===== src/rtl/truth_table_sweeper.sv =====
// truth_table_sweeper
//
// Drives every input vector 0 .. 2**N_IN-1 into an external combinational DUT.
// Each vector is held for DWELL cycles. The DUT output y_in is sampled on the
// last cycle of each vector and compared against a golden truth table. The
// golden table is captured once, when the sweep starts.
//
// Parameters
//   N_IN   number of DUT inputs driven (1..6)
//   DWELL  clock cycles each vector is held (1..1023)
//
// Ports
//   clk           sole clock, rising edge
//   reset         synchronous active-high reset
//   start         begin a sweep (honoured in IDLE and DONE, ignored in RUN)
//   expected      golden truth table, bit i = expected y for vector i
//   y_in          DUT output under test
//   vec           vector currently driven to the DUT
//   busy          sweep in progress
//   done          holding the result of a completed sweep
//   pass          done and no mismatches
//   captured      measured truth table, bit i = y_in sampled for vector i
//   mismatch_cnt  number of vectors where y_in differed from expected
module truth_table_sweeper #(
    parameter int unsigned N_IN  = 3,
    parameter int unsigned DWELL = 10
) (
    input  logic                   clk,
    input  logic                   reset,
    input  logic                   start,
    input  logic [2**N_IN-1:0]     expected,
    input  logic                   y_in,
    output logic [N_IN-1:0]        vec,
    output logic                   busy,
    output logic                   done,
    output logic                   pass,
    output logic [2**N_IN-1:0]     captured,
    output logic [N_IN:0]          mismatch_cnt
);

    localparam int unsigned NumVec = 2 ** N_IN;
    localparam int unsigned DwW    = (DWELL > 1) ? $clog2(DWELL) : 1;

    localparam logic [DwW-1:0]  DwellLast = DwW'(DWELL - 1);
    localparam logic [N_IN-1:0] VecLast   = {N_IN{1'b1}};

    typedef enum logic [1:0] {
        StIdle = 2'd0,
        StRun  = 2'd1,
        StDone = 2'd2
    } state_e;

    state_e              state_q, state_d;
    logic [N_IN-1:0]     vec_q, vec_d;
    logic [DwW-1:0]      dwell_q, dwell_d;
    logic [NumVec-1:0]   exp_q, exp_d;
    logic [NumVec-1:0]   cap_q, cap_d;
    logic [N_IN:0]       mis_q, mis_d;

    // Next-state logic
    always_comb begin
        state_d = state_q;
        vec_d   = vec_q;
        dwell_d = dwell_q;
        exp_d   = exp_q;
        cap_d   = cap_q;
        mis_d   = mis_q;

        case (state_q)
            StIdle, StDone: begin
                if (start) begin
                    state_d = StRun;
                    vec_d   = '0;
                    dwell_d = '0;
                    cap_d   = '0;
                    mis_d   = '0;
                    exp_d   = expected;
                end
            end

            StRun: begin
                if (dwell_q == DwellLast) begin
                    // Last cycle of this vector: record the sample.
                    cap_d[vec_q] = y_in;
                    // One increment per vector at most, so the
                    // N_IN+1 bit counter tops out at 2**N_IN and cannot wrap.
                    if (y_in != exp_q[vec_q]) begin
                        mis_d = mis_q + (N_IN + 1)'(1);
                    end
                    if (vec_q == VecLast) begin
                        state_d = StDone;
                    end else begin
                        vec_d   = vec_q + N_IN'(1);
                        dwell_d = '0;
                    end
                end else begin
                    dwell_d = dwell_q + DwW'(1);
                end
            end

            default: begin
                state_d = StIdle;
            end
        endcase
    end

    // State registers; reset takes priority over everything.
    always_ff @(posedge clk) begin
        if (reset) begin
            state_q <= StIdle;
            vec_q   <= '0;
            dwell_q <= '0;
            exp_q   <= '0;
            cap_q   <= '0;
            mis_q   <= '0;
        end else begin
            state_q <= state_d;
            vec_q   <= vec_d;
            dwell_q <= dwell_d;
            exp_q   <= exp_d;
            cap_q   <= cap_d;
            mis_q   <= mis_d;
        end
    end

    // Outputs come only from registered state.
    always_comb begin
        vec          = vec_q;
        captured     = cap_q;
        mismatch_cnt = mis_q;
        busy         = (state_q == StRun);
        done         = (state_q == StDone);
        pass         = (state_q == StDone) && (mis_q == '0);
    end

endmodule

===== config.mk =====
export PLATFORM = asap7
export DESIGN_NAME = truth_table_sweeper
export DESIGN_NICKNAME = d
export VERILOG_FILES = /design/src/rtl/truth_table_sweeper.sv
export SDC_FILE = /design/constraint.sdc
export NUM_CORES = 1
export LEC_CHECK = 0
export BUFFER_PORTS_ARGS = -buffer_cell BUFx2_ASAP7_75t_R
export CAP_MARGIN = 15
export CORE_UTILIZATION = 45
export CORNER = WC
export CTS_BUF_LIST = BUFx8_ASAP7_75t_R BUFx16f_ASAP7_75t_R
export DETAILED_ROUTE_END_ITERATION = 8
export GPL_ROUTABILITY_DRIVEN = 0
export HOLD_SLACK_MARGIN = 10.0
export MAX_ROUTING_LAYER = M5
export PLACE_DENSITY_LB_ADDON = 0.08
export SYNTH_ARGS = -nofsm -noshare
export SYNTH_HDL_FRONTEND = slang
export SYNTH_SLANG_ARGS = --single-unit

===== constraint.sdc =====
# times in ps, capacitances in fF
create_clock -name clk -period 650 [get_ports clk]
set_clock_uncertainty 15 [all_clocks]
set_input_delay 32.5 -clock clk [delete_from_list [all_inputs] [get_ports clk]]
set_output_delay 32.5 -clock clk [all_outputs]
set_load 0.5 [all_outputs]

---- Yosys cells after proc, flatten, opt, wreduce, memory -nomap -nowiden ----
Index checks and enable logic that the tools add are counted.
word-level totals
  bits in registers ....................... 29
  word-level logic and storage cells ...... 57
operators by class
  equality and inequality tests ........... 11
  magnitude comparators ................... 2
  $add $sub $neg .......................... 3
  muxes and demuxes ....................... 23
  reductions and logical operators ........ 12
operator list
  operator                                                           number
  2-to-1 mux 4 bit                                                   5
  2-to-1 mux 8 bit                                                   2
  case mux 4 bit (2 select lines)                                    2
  case mux 8 bit (2 select lines)                                    1
  2-to-1 mux 3 bit                                                   3
  AND reduction 3 bit                                                3
  adder 4 x 1 -> 4 bit, second input constant                        2
  bitwise mux 8 bit                                                  1
  AND reduction 4 bit                                                2
  2-to-1 mux 2 bit                                                   3
  inequality test 2 x 1 -> 1 bit, second input constant              3
  case mux 3 bit (2 select lines)                                    1
  == test 4 bit, second input constant                               1
  zero test 4 bit                                                    1
  < comparator 3 x 4 -> 1 bit, second input constant                 1
  inequality test 2 bit, second input constant                       2
  case mux 2 bit (2 select lines)                                    1
  adder 3 x 1 -> 3 bit, second input constant                        1
  binary-select mux 1 bit (select 3 bit)                             1
  demux 1 bit (select 3 bit)                                         1
  == test 3 bit, second input constant                               1
  greater-or-equal comparator 3 x 1 -> 1 bit, second input constant  1
  inequality test 3 bit, second input constant                       1
  == test 2 x 1 -> 1 bit, second input constant                      1
  8 further kinds                                                    10

---- Longest topological paths before layout ----
Gate-level depths: netlist (run 1).
  word-level depth ........................ 7
  gate-level depth with buffers ........... 8
  gate-level depth less buffers ........... 7

---- Worst setup path after synthesis (run 1) ----
Ideal clock, no wire load.
  path type ............................... reg2reg
  start ................................... register vec_q[1] (netlist: vec[1])
  end ..................................... register mis_q[1] (netlist: mismatch_cnt[1])
  stages on the path, launching flop included .. 8
  period minus slack after synthesis ...... 470.2 ps
  data arrival time ....................... 427.9 ps
  setup time .............................. 27.3 ps
  slack ................................... 179.8 ps
  path buffers ............................ 1
  path through ............................ DFFHQNx1 > AND2x2 > AO21x1 > AO221x1 > OR5x1 > NAND2x1 > AO32x1 > BUFx3
between the ends
  cells in the longest elaborated chain, start to end .. 5
RTL lines
  what                                      RTL line  RTL
  start, declared                           54        logic [N_IN-1:0] vec_q, vec_d;
  start signal, assigned                    118       vec_q <= vec_d;
  binary-select mux 1 bit (select 3 bit)    87        if (y_in != exp_q[vec_q]) begin
  2-to-1 mux 1 bit (implied by the code)    87
  inequality test 1 bit                     87
  inequality test 2 x 1 -> 1 bit (no line)  -
  AND reduction 4 bit (no line)             -
  end signal, assigned                      122       mis_q <= mis_d;
  end, declared                             58        logic [N_IN:0] mis_q, mis_d;
Every way passes these cells. The select of a mux whose other input is x is not followed.
A chain may end at the register's enable or synchronous reset.

---- Worst setup path after layout (run 1) ----
  start ................................... register state_q[0]
  end ..................................... register mis_q[1] (netlist: mismatch_cnt[1])
between the ends
  cells in the longest elaborated chain, start to end .. 4
RTL lines
  what                                                                          RTL line  RTL
  start, declared                                                               53        state_e state_q, state_d;
  start signal, assigned                                                        110       state_q <= StIdle;
  start signal, assigned                                                        117       state_q <= state_d;
  == test 2 bit / zero test 2 bit (equally long branches)                       69        case (state_q)
  OR reduction 2 bit                                                            69
  inequality test 2 bit (no line) / nonzero test 2 bit (equally long branches)  -
  AND reduction 4 bit (no line)                                                 -
Parallel ways exist; a longest one is shown, timed or not.

==> results of run 1 <==
[logic make-up (layout without fill, tap and decap cells)]
family | Yosys count | in the layout | synth area share (%)
AND/OR/NAND/NOR | 67 | 67 | 25.6
flip-flops | 29 | 29 | 34.9
AO/OA/AOI/OAI | 56 | 56 | 25.1
XOR/XNOR | 4 | 4 | 2.65
buffers and inverters | 46 | 73 | 11.8
[cells in the mapped netlist]
library cell and number:
BUFx6f 2, AOI211x1 1, XOR2x2 2, BUFx3 2, OA21x2 1, AND3x1 9
AO21x1 24, NAND3x1 1, BUFx2 17, AO221x1 3, NAND2x1 23, NOR2x1 4
OA211x2 10, AND5x1 1, DFFHQNx1 29, AO211x2 1, AND2x4 1, NOR2x2 1
OR3x1 5, AOI21x1 10, OR4x1 3, OR5x1 1, INVx3 2, AND4x1 3
INVx1 22, XNOR2x2 2, INVx2 1, OAI21x1 2, OR2x2 3, AND2x2 12
AO32x1 4
[registers in the layout, summed over array words and instances (netlist names)]
signal and cells:
state_q 2, captured 8, vec 3, exp_q 8, dwell_q 4, mismatch_cnt 4
[metal layers]
metal | up-vias | wire, um | GRT usage [%]
M1 | 726 | - | -
M2 | 929 | 190 | 13.7
M3 | 65 | 214 | 13.8
M4 | 22 | 25 | 2.44
M5 | 0 | 20 | 2.50
M6 | 0 | 0 | -
M7 | - | 0 | -
[layout make-up]
cell class | instances | share of cell area, %
clock buffer | 7 | 4.33
clock inverter | 1 | 0.206
inverter | 25 | 4.13
multi-input combinational | 127 | 45.7
sequential | 29 | 29.9
tap | 52 | 5.37
timing repair buffer | 40 | 10.3
[worst max path at each step]
stage	depth (start not counted)	startpoint	to
after floorplan	7	vec[1]	mismatch_cnt[1]
after global placement	7	state_q[0]	mismatch_cnt[1]
after detailed placement	7	state_q[0]	mismatch_cnt[1]
after CTS	7	state_q[0]	mismatch_cnt[1]
after global routing	7	state_q[0]	mismatch_cnt[1]
final	7	state_q[0]	mismatch_cnt[1]
[metrics by stage]
stage	hold WS, ps	utilization [%]	instances	power (mW)	area (um^2)
2_1_floorplan	44.8	-	202	0.0647	24.2
3_3_place_gp	73.3	51.4	264	0.0663	26.3
3_5_place_dp	73.6	51.4	264	0.0664	26.3
4_1_cts	12.6	55.2	281	0.110	28.3
5_1_grt	13.2	55.2	281	0.113	28.3
6_report	11.0	55.2	281	0.110	28.3
[worst register-to-register path, stage delays in order, from the launching register on]
cell	delay (ps)
DFFHQNx1	104
INVx1	42
NAND2x1	71
INVx1	37
AO21x1	47
OR5x1	89
NAND2x1	35
AO32x1	41
[power by group]
group | internal, mW | total (mW) | switching [mW]
Sequential | 0.0445 | 0.0466 | 0.00201
Clock | 0.0287 | 0.0442 | 0.0155
Combinational | 0.00934 | 0.0195 | 0.00986
Total | 0.0825 | 0.110 | 0.0273
[placed cells by master, fill, tap and decap left out, drive strengths merged, types with 4 or more instances in the layout]
master / netlist / final
AND2: 13 / 13
AND3: 9 / 9
AO21: 24 / 24
AO32: 4 / 4
AOI21: 10 / 10
BUF: 21 / 47
DFFHQN: 29 / 29
INV: 25 / 26
NAND2: 23 / 23
NOR2: 5 / 5
OA211: 10 / 10
OR3: 5 / 5
==> summary.md, run 1 <==
| Metric | Value |
|---|---|
| Outcome | `finished, final reports clean` |
| Clock tree buffer depth | `2` |
| Slew Viols, Final | `0` |
| WS Path Type | `register to register` |
| Lkg Pwr | `356 nW` |
| PD cells | `3900 nW/um^2` |
| CP delay by family, top | `simple AND/OR/NAND/NOR gates` |
| Worst r2r path cells | `7` |
| Number of synthesized register bits | `29` |
| Tcrit/Tclk final | `76.7%` |
| Cts hold-fix bufs | `9` |
| FF/Latch Area | `8.46 um^2` |
| DR vias | `1742` |
| Average wire per standard cell | `1.60 um` |
| All-Layer GR Usage | `8.68%` |
| TritonRoute pass-1 iters | `4` |
| Die height | `9.34 um` |
| Hold EP | `captured[6]` |
| Maximum vdd drop | `933 uV` |
| DP Wirelength | `336 um` |
| Final worst path period need | `499 ps` |
| Final Routed Wirelength | `451 um` |
| Area leader, netlist | `DFFHQNx1` |
| Post-synthesis cell count | `202` |
| Max Cap Viol | `0` |
| Share of layout cells above drive strength 1 | `36.7%` |
| Die area | `87.2 um^2` |
| First-pass GRT wire length | `761 um` |
| N_diodes | `0` |
| Critical Path Sink Type | `register` |
| TritonCTS Sinks | `29` |
| Num rows | `26` |
| Hold Startpoint | `reset` |
| Fin. Hold Viols | `0` |
| Main area contributors after synthesis | `DFFHQNx1 35%, AO21x1 8.7%, NAND2x1 8.3%, BUFx2 5.1%, AOI21x1 4.8%` |
| Largest net degree at the start of global routing | `20` |
| Placement-stage worst setup slack | `158 ps` |
| Starting density of the core | `47.4%` |
| HP Class | `input port to register` |
| Achievable frequency | `2010 MHz` |
| I/O pin cnt | `30` |
| Post-Synthesis Cell Area | `24.2 um^2` |
| Worst Tran Pin Value | `174 ps` |
| Critical Path AT | `532 ps` |
| Worst reg2reg path endpoint | `mismatch_cnt[1]` |
| Total CTS buffers | `5` |
| Drt drc | `0` |
| Skew-Pair Late Insertion Delay | `66 ps` |
| Post-route ant nets | `0` |
| Number of H-tree levels | `2` |
| Worst path cell trace | `INVx1 > NAND2x1 > INVx1 > AO21x1 > OR5x1 > NAND2x1 > AO32x1` |
| Starting DRT DRC Count | `33` |
| Final setup vio count | `0` |
| FILL cells | `286` |
| Clock tree root buffer cell | `BUFx8` |
| Vias in the first global route | `1764` |
| Synth unique cells | `31` |
| CP required | `683 ps` |
| Yosys warning total | `1` |
| Area grow syn2layout | `16.5%` |
| Gr ovfl total | `0` |
| R2r startpoint | `state_q[0]` |
| Core Region | `51.2 um^2` |
| Max incr delay on CP | `104 ps` |
| IO buf count | `29` |
| Post-CTS setup buffers | `0` |
| Mean Syn Cell Area | `0.120 um^2` |
| Critical path fanouts, max | `11` |
| Resized cells post-CTS | `0` |
| RSZ-0062 raised after global routing | `false` |
| Slowest stage cell, crit path | `DFFHQNx1` |
| Clock transition at path regs | `22 ps` |
| Nets | `240` |
| Total negative slack | `0 ps` |
| Vias/cell | `6.20` |
| Sequential area share after synthesis | `34.9%` |
| Post-synthesis net count | `214` |
| Hold path cells | `2` |
| R2r setup slk | `151 ps` |
| Worst path buffer plus inverter count | `2` |
| Setup slack after layout | `151 ps` |
| Synth top area share | `34.9%` |
| Area of the multi-input gates | `12.9 um^2` |
| Die Width | `9.34 um` |
| TritonCTS clock tree | `done` |
| Critical path launch point type | `register` |
| Max_slew headroom | `45.5%` |
Note: power is estimated with default switching activity, not from simulation.
==> run 2: changes to the inputs <==
==> constraint.sdc (replaced) <==
# times in ps, capacitances in fF
create_clock -name clk -period 510 [get_ports clk]
set_clock_uncertainty 15 [all_clocks]
set_input_delay 25.5 -clock clk [delete_from_list [all_inputs] [get_ports clk]]
set_output_delay 25.5 -clock clk [all_outputs]
set_load 0.5 [all_outputs]
==> summary.md, run 2 (synthesis results as in run 1) <==
| Metric | Value |
|---|---|
| Die Width | `9.34 um` |
| Critical path fanouts, max | `9` |
| Average wire per standard cell | `1.53 um` |
| Total CTS buffers | `5` |
| M2 WL | `171 um` |
| CP required | `543 ps` |
| Area grow syn2layout | `18.3%` |
| Drt drc | `0` |
| Most frequent cells in the layout | `46 x BUFx2, 29 x DFFHQNx1, 24 x AO21x1` |
| Starting DRT DRC Count | `39` |
| Critical Path AT | `497 ps` |
| Num rows | `26` |
| Max_slew headroom | `43.1%` |
| Post-route ant nets | `0` |
| Final setup vio count | `0` |
| Setup crit start | `vec[0]` |
| Vias in the first global route | `1697` |
| Outcome | `finished, final reports clean` |
| DP Wirelength | `340 um` |
| Achievable frequency | `2150 MHz` |
| R2r startpoint | `vec[0]` |
| Max Cap Viol | `0` |
| Final hold slack | `21.1 ps` |
| First-pass GRT wire length | `738 um` |
| Final Routed Wirelength | `440 um` |
| Clock transition at path regs | `20 ps` |
| Gr ovfl total | `0` |
| RSZ-0062 raised after global routing | `false` |
| Skew-Pair Late Insertion Delay | `65 ps` |
| Critical path destination | `vec[2]` |
| Resized cells post-CTS | `0` |
| Core Region | `51.2 um^2` |
| Most common cell after layout, fill and taps aside | `BUFx2` |
| Finished Core Util | `56.1%` |
| N_diodes | `0` |
| Critical path launch point type | `register` |
| M4 WL post-DR | `34 um` |
| Vias/cell | `6.35` |
| TritonCTS Sinks | `29` |
| Critical Path Sink Type | `register` |
| IO buf count | `29` |
| R2r setup slk | `46 ps` |
| Largest net degree at the start of global routing | `20` |
| Fin. Hold Viols | `0` |
| Worst Tran Pin Value | `182 ps` |
| Final worst path period need | `464 ps` |
| Die height | `9.34 um` |
| Overall power | `0.140 mW` |
| Number of H-tree levels | `2` |
| Cts hold-fix bufs | `10` |
| TritonCTS clock tree | `done` |
| Worst reg2reg path endpoint | `vec[2]` |
| Post-CTS setup buffers | `0` |
| Die area | `87.2 um^2` |
| WS Path Type | `register to register` |
| Tcrit/Tclk final | `91.0%` |
| Lkg Pwr | `365 nW` |
| Clock tree buffer depth | `2` |
| Nets | `246` |
| DR vias | `1823` |
| Share of layout cells above drive strength 1 | `38.3%` |
| M3 WL | `214 um` |
| HP Class | `input port to register` |
| PD cells | `4890 nW/um^2` |
| Slew Viols, Final | `0` |
| All-Layer GR Usage | `8.51%` |
| Clock tree root buffer cell | `BUFx8` |
| Worst r2r path cells | `7` |
| TritonRoute pass-1 iters | `2` |
| Total negative slack | `0 ps` |
| I/O pin cnt | `30` |
| Maximum vdd drop | `1330 uV` |
| Placed insts | `269` |
| Starting density of the core | `47.4%` |
| Final std cells w/o fill | `287` |
[run 2: critical path: stages (launching register included)]
cell and delay (ps):
DFFHQNx1 127, NOR2x2 38, BUFx2 45, AO211x2 48
AO32x1 65, OR3x1 49, AO221x1 44, INVx1 14
[run 2: final cells by class]
| class | instances | area, um^2 |
|---|---|---|
| clock buffer | 7 | 1.22 |
| clock inverter | 1 | 0.0583 |
| fill | 274 | 22.5 |
| inverter | 25 | 1.17 |
| multi-input combinational | 127 | 12.9 |
| sequential | 29 | 8.46 |
| tap | 52 | 1.52 |
| timing repair buffer | 46 | 3.35 |
[run 2: layer usage]
| metal | part of all wire (%) | vias up | track usage [%] |
|---|---|---|---|
| M5 | 4.1 | 0 | 2.45 |
| M6 | 0 | 0 | - |
| M3 | 49 | 91 | 13.1 |
| M2 | 39 | 972 | 13.7 |
| M1 | - | 738 | - |
| M7 | 0 | - | - |
| M4 | 7.7 | 22 | 2.58 |
[run 2: power by group]
| group | total [mW] | internal, mW | switching, mW | leakage [nW] |
|---|---|---|---|---|
| clock | 0.0556 | 0.0366 | 0.0190 | 23.8 |
| combinational | 0.0258 | 0.0124 | 0.0132 | 265 |
| sequential | 0.0590 | 0.0567 | 0.00220 | 76.0 |
| total | 0.140 | 0.106 | 0.0344 | 365 |
[run 2: worst min path at each step]
stage	from	to	slack, ps	cells past startpoint
floorplan	start	vec[2]	38	2
global placement	expected[7]	exp_q[7]	66	2
finish	expected[5]	exp_q[5]	21	3
global route	expected[4]	exp_q[4]	20	3
CTS	expected[5]	exp_q[5]	21	3
detailed placement	expected[1]	exp_q[1]	67	2
[run 2: stage by stage]
step | worst slack [ps] | area, um^2
floorplan | 39.8 | 24.2
global placement | 48.6 | 26.7
detailed placement | 42.3 | 26.7
CTS | 46.0 | 28.7
global route | 32.2 | 28.7
finish | 45.9 | 28.7
==> run 3: changes to the inputs <==
--- a/config.mk
+++ b/config.mk
@@ -15,6 +15,7 @@
 export HOLD_SLACK_MARGIN = 10.0
 export MAX_ROUTING_LAYER = M5
 export PLACE_DENSITY_LB_ADDON = 0.08
+export REMOVE_ABC_BUFFERS = 1
 export SYNTH_ARGS = -nofsm -noshare
 export SYNTH_HDL_FRONTEND = slang
 export SYNTH_SLANG_ARGS = --single-unit
==> constraint.sdc (replaced) <==
# times in ps, capacitances in fF
create_clock -name clk -period 576 [get_ports clk]
set_clock_uncertainty 15 [all_clocks]
set_input_delay 28.8 -clock clk [delete_from_list [all_inputs] [get_ports clk]]
set_output_delay 28.8 -clock clk [all_outputs]
set_load 0.5 [all_outputs]
==> summary.md, run 3 (synthesis results as in run 1) <==
| Metric | Value |
|---|---|
| DR vias | `1769` |
| Critical path fanouts, max | `9` |
| First-pass GRT wire length | `754 um` |
| Nets | `242` |
| Critical Path AT | `504 ps` |
| Skew-Pair Late Insertion Delay | `65 ps` |
| Die area | `87.2 um^2` |
| Achievable frequency | `2110 MHz` |
| WS Path Type | `register to register` |
| Total CTS buffers | `5` |
| HP Class | `input port to register` |
| Num rows | `26` |
| Post-CTS setup buffers | `0` |
| Vias in the first global route | `1725` |
| Cts hold-fix bufs | `10` |
| Core Region | `51.2 um^2` |
| Max incr delay on CP | `126 ps` |
| Worst path cell trace | `NOR2x2 > AND3x1 > AO221x1 > OR5x1 > NAND2x1 > AO32x1` |
| Vias/cell | `6.27` |
| DP Wirelength | `334 um` |
| TritonCTS clock tree | `done` |
| I/O pin cnt | `30` |
| Starting density of the core | `47.4%` |
| Total negative slack | `0 ps` |
| Clock tree buffer depth | `2` |
| Most frequent cells in the layout | `42 x BUFx2, 29 x DFFHQNx1, 24 x AO21x1` |
| Outcome | `finished, final reports clean` |
| Fin. Hold Viols | `0` |
| Resized cells post-CTS | `0` |
| Max Cap Viol | `0` |
| IO buf count | `29` |
| All-Layer GR Usage | `8.69%` |
| TritonRoute pass-1 iters | `4` |
| Starting DRT DRC Count | `20` |
| Average wire per standard cell | `1.61 um` |
| TritonCTS Sinks | `29` |
| Share of layout cells above drive strength 1 | `36.5%` |
| Final setup vio count | `0` |
| Most common cell after layout, fill and taps aside | `BUFx2` |
| Worst Tran Pin Value | `191 ps` |
| Final Routed Wirelength | `454 um` |
| Post-route ant nets | `0` |
| Slowest stage cell, crit path | `DFFHQNx1` |
| Switching share of total power | `25.4%` |
| Sequential Power Share | `44.1%` |
| Final worst path period need | `474 ps` |
| RSZ-0062 raised after global routing | `false` |
| Tcrit/Tclk final | `82.3%` |
| Maximum vdd drop | `977 uV` |
| Critical Path Sink Type | `register` |
| PD cells | `4230 nW/um^2` |
| Critical path launch point type | `register` |
| Clock transition at path regs | `19 ps` |
| Max_slew headroom | `40.3%` |
| Number of H-tree levels | `2` |
| Internal | `0.0888 mW` |
| Drt drc | `0` |
| Lkg Pwr | `355 nW` |
| Die Width | `9.34 um` |
| Overall power | `0.119 mW` |
| Clock group share of total power | `37.2%` |
| N_diodes | `0` |
| Combinational share of power | `18.8%` |
| Area grow syn2layout | `16.4%` |
| Finished Core Util | `55.1%` |
| Gr ovfl total | `0` |
| Clock tree root buffer cell | `BUFx8` |
| Slew Viols, Final | `0` |
| Largest net degree at the start of global routing | `20` |
| Net Sw Power | `0.0303 mW` |
| CP required | `606 ps` |
| Die height | `9.34 um` |
==> run 3: cell types whose count changed in the layout (fill, tap and decap cells not counted), sizes merged <==
cell | before | now
BUF | 53 | 48
==> run 3: layer usage <==
metal  wire length, um  track usage (%)  up-vias
M1                   -                -      729
M2                 194             14.3      938
M3                 217             13.4       79
M4                  26             2.16       23
M5                  16             2.59        0
M6                   0                -        0
M7                   0                -        -
==> run 3: worst paths after layout <==
kind,start,endpoint,slack (ps),depth (start not counted)
max,vec[0],mismatch_cnt[1],102,6
min,expected[1],exp_q[1],25,3
max reg2reg,vec[0],mismatch_cnt[1],102,6
min reg2reg,captured[6],captured[6],83,2
==> run 3: per-stage QoR <==
stage          instance area, um^2  cells  hold slack (ps)  worst slack [ps]
2_1_floorplan                 22.5    181             5.12              53.5
3_3_place_gp                  26.4    265             69.7               107
3_5_place_dp                  26.4    265             70.1              99.9
4_1_cts                       28.2    282             24.3               102
5_1_grt                       28.2    282             23.8              88.7
6_report                      28.2    282             25.3               102
==> run 3: area by class of cell <==
| cell class | count | area (um^2) |
|---|---|---|
| clock inverters | 1 | 0.0437 |
| well taps | 52 | 1.52 |
| fillers | 267 | 23.0 |
| repair buffers | 42 | 3.06 |
| inverters | 25 | 1.17 |
| flip-flops and latches | 29 | 8.46 |
| multi-input cells | 127 | 12.9 |
| clock buffers | 6 | 1.05 |
==> run 3: power groups by stage <==
stage / sequential, mW / clock, mW / combinational (mW)
final: 0.0526 / 0.0444 / 0.0224
after floorplan: 0.0537 / 0 / 0.0163
after CTS: 0.0526 / 0.0446 / 0.0223
after detailed placement: 0.0540 / 0 / 0.0213
after global placement: 0.0540 / 0 / 0.0211
after global routing: 0.0527 / 0.0463 / 0.0234
==> run 3: critical path, delay by kind of cell (launching register included) <==
kind / cells / cell delay, ps
simple gates: 4 / 215
flops: 1 / 126
compound gates: 2 / 97
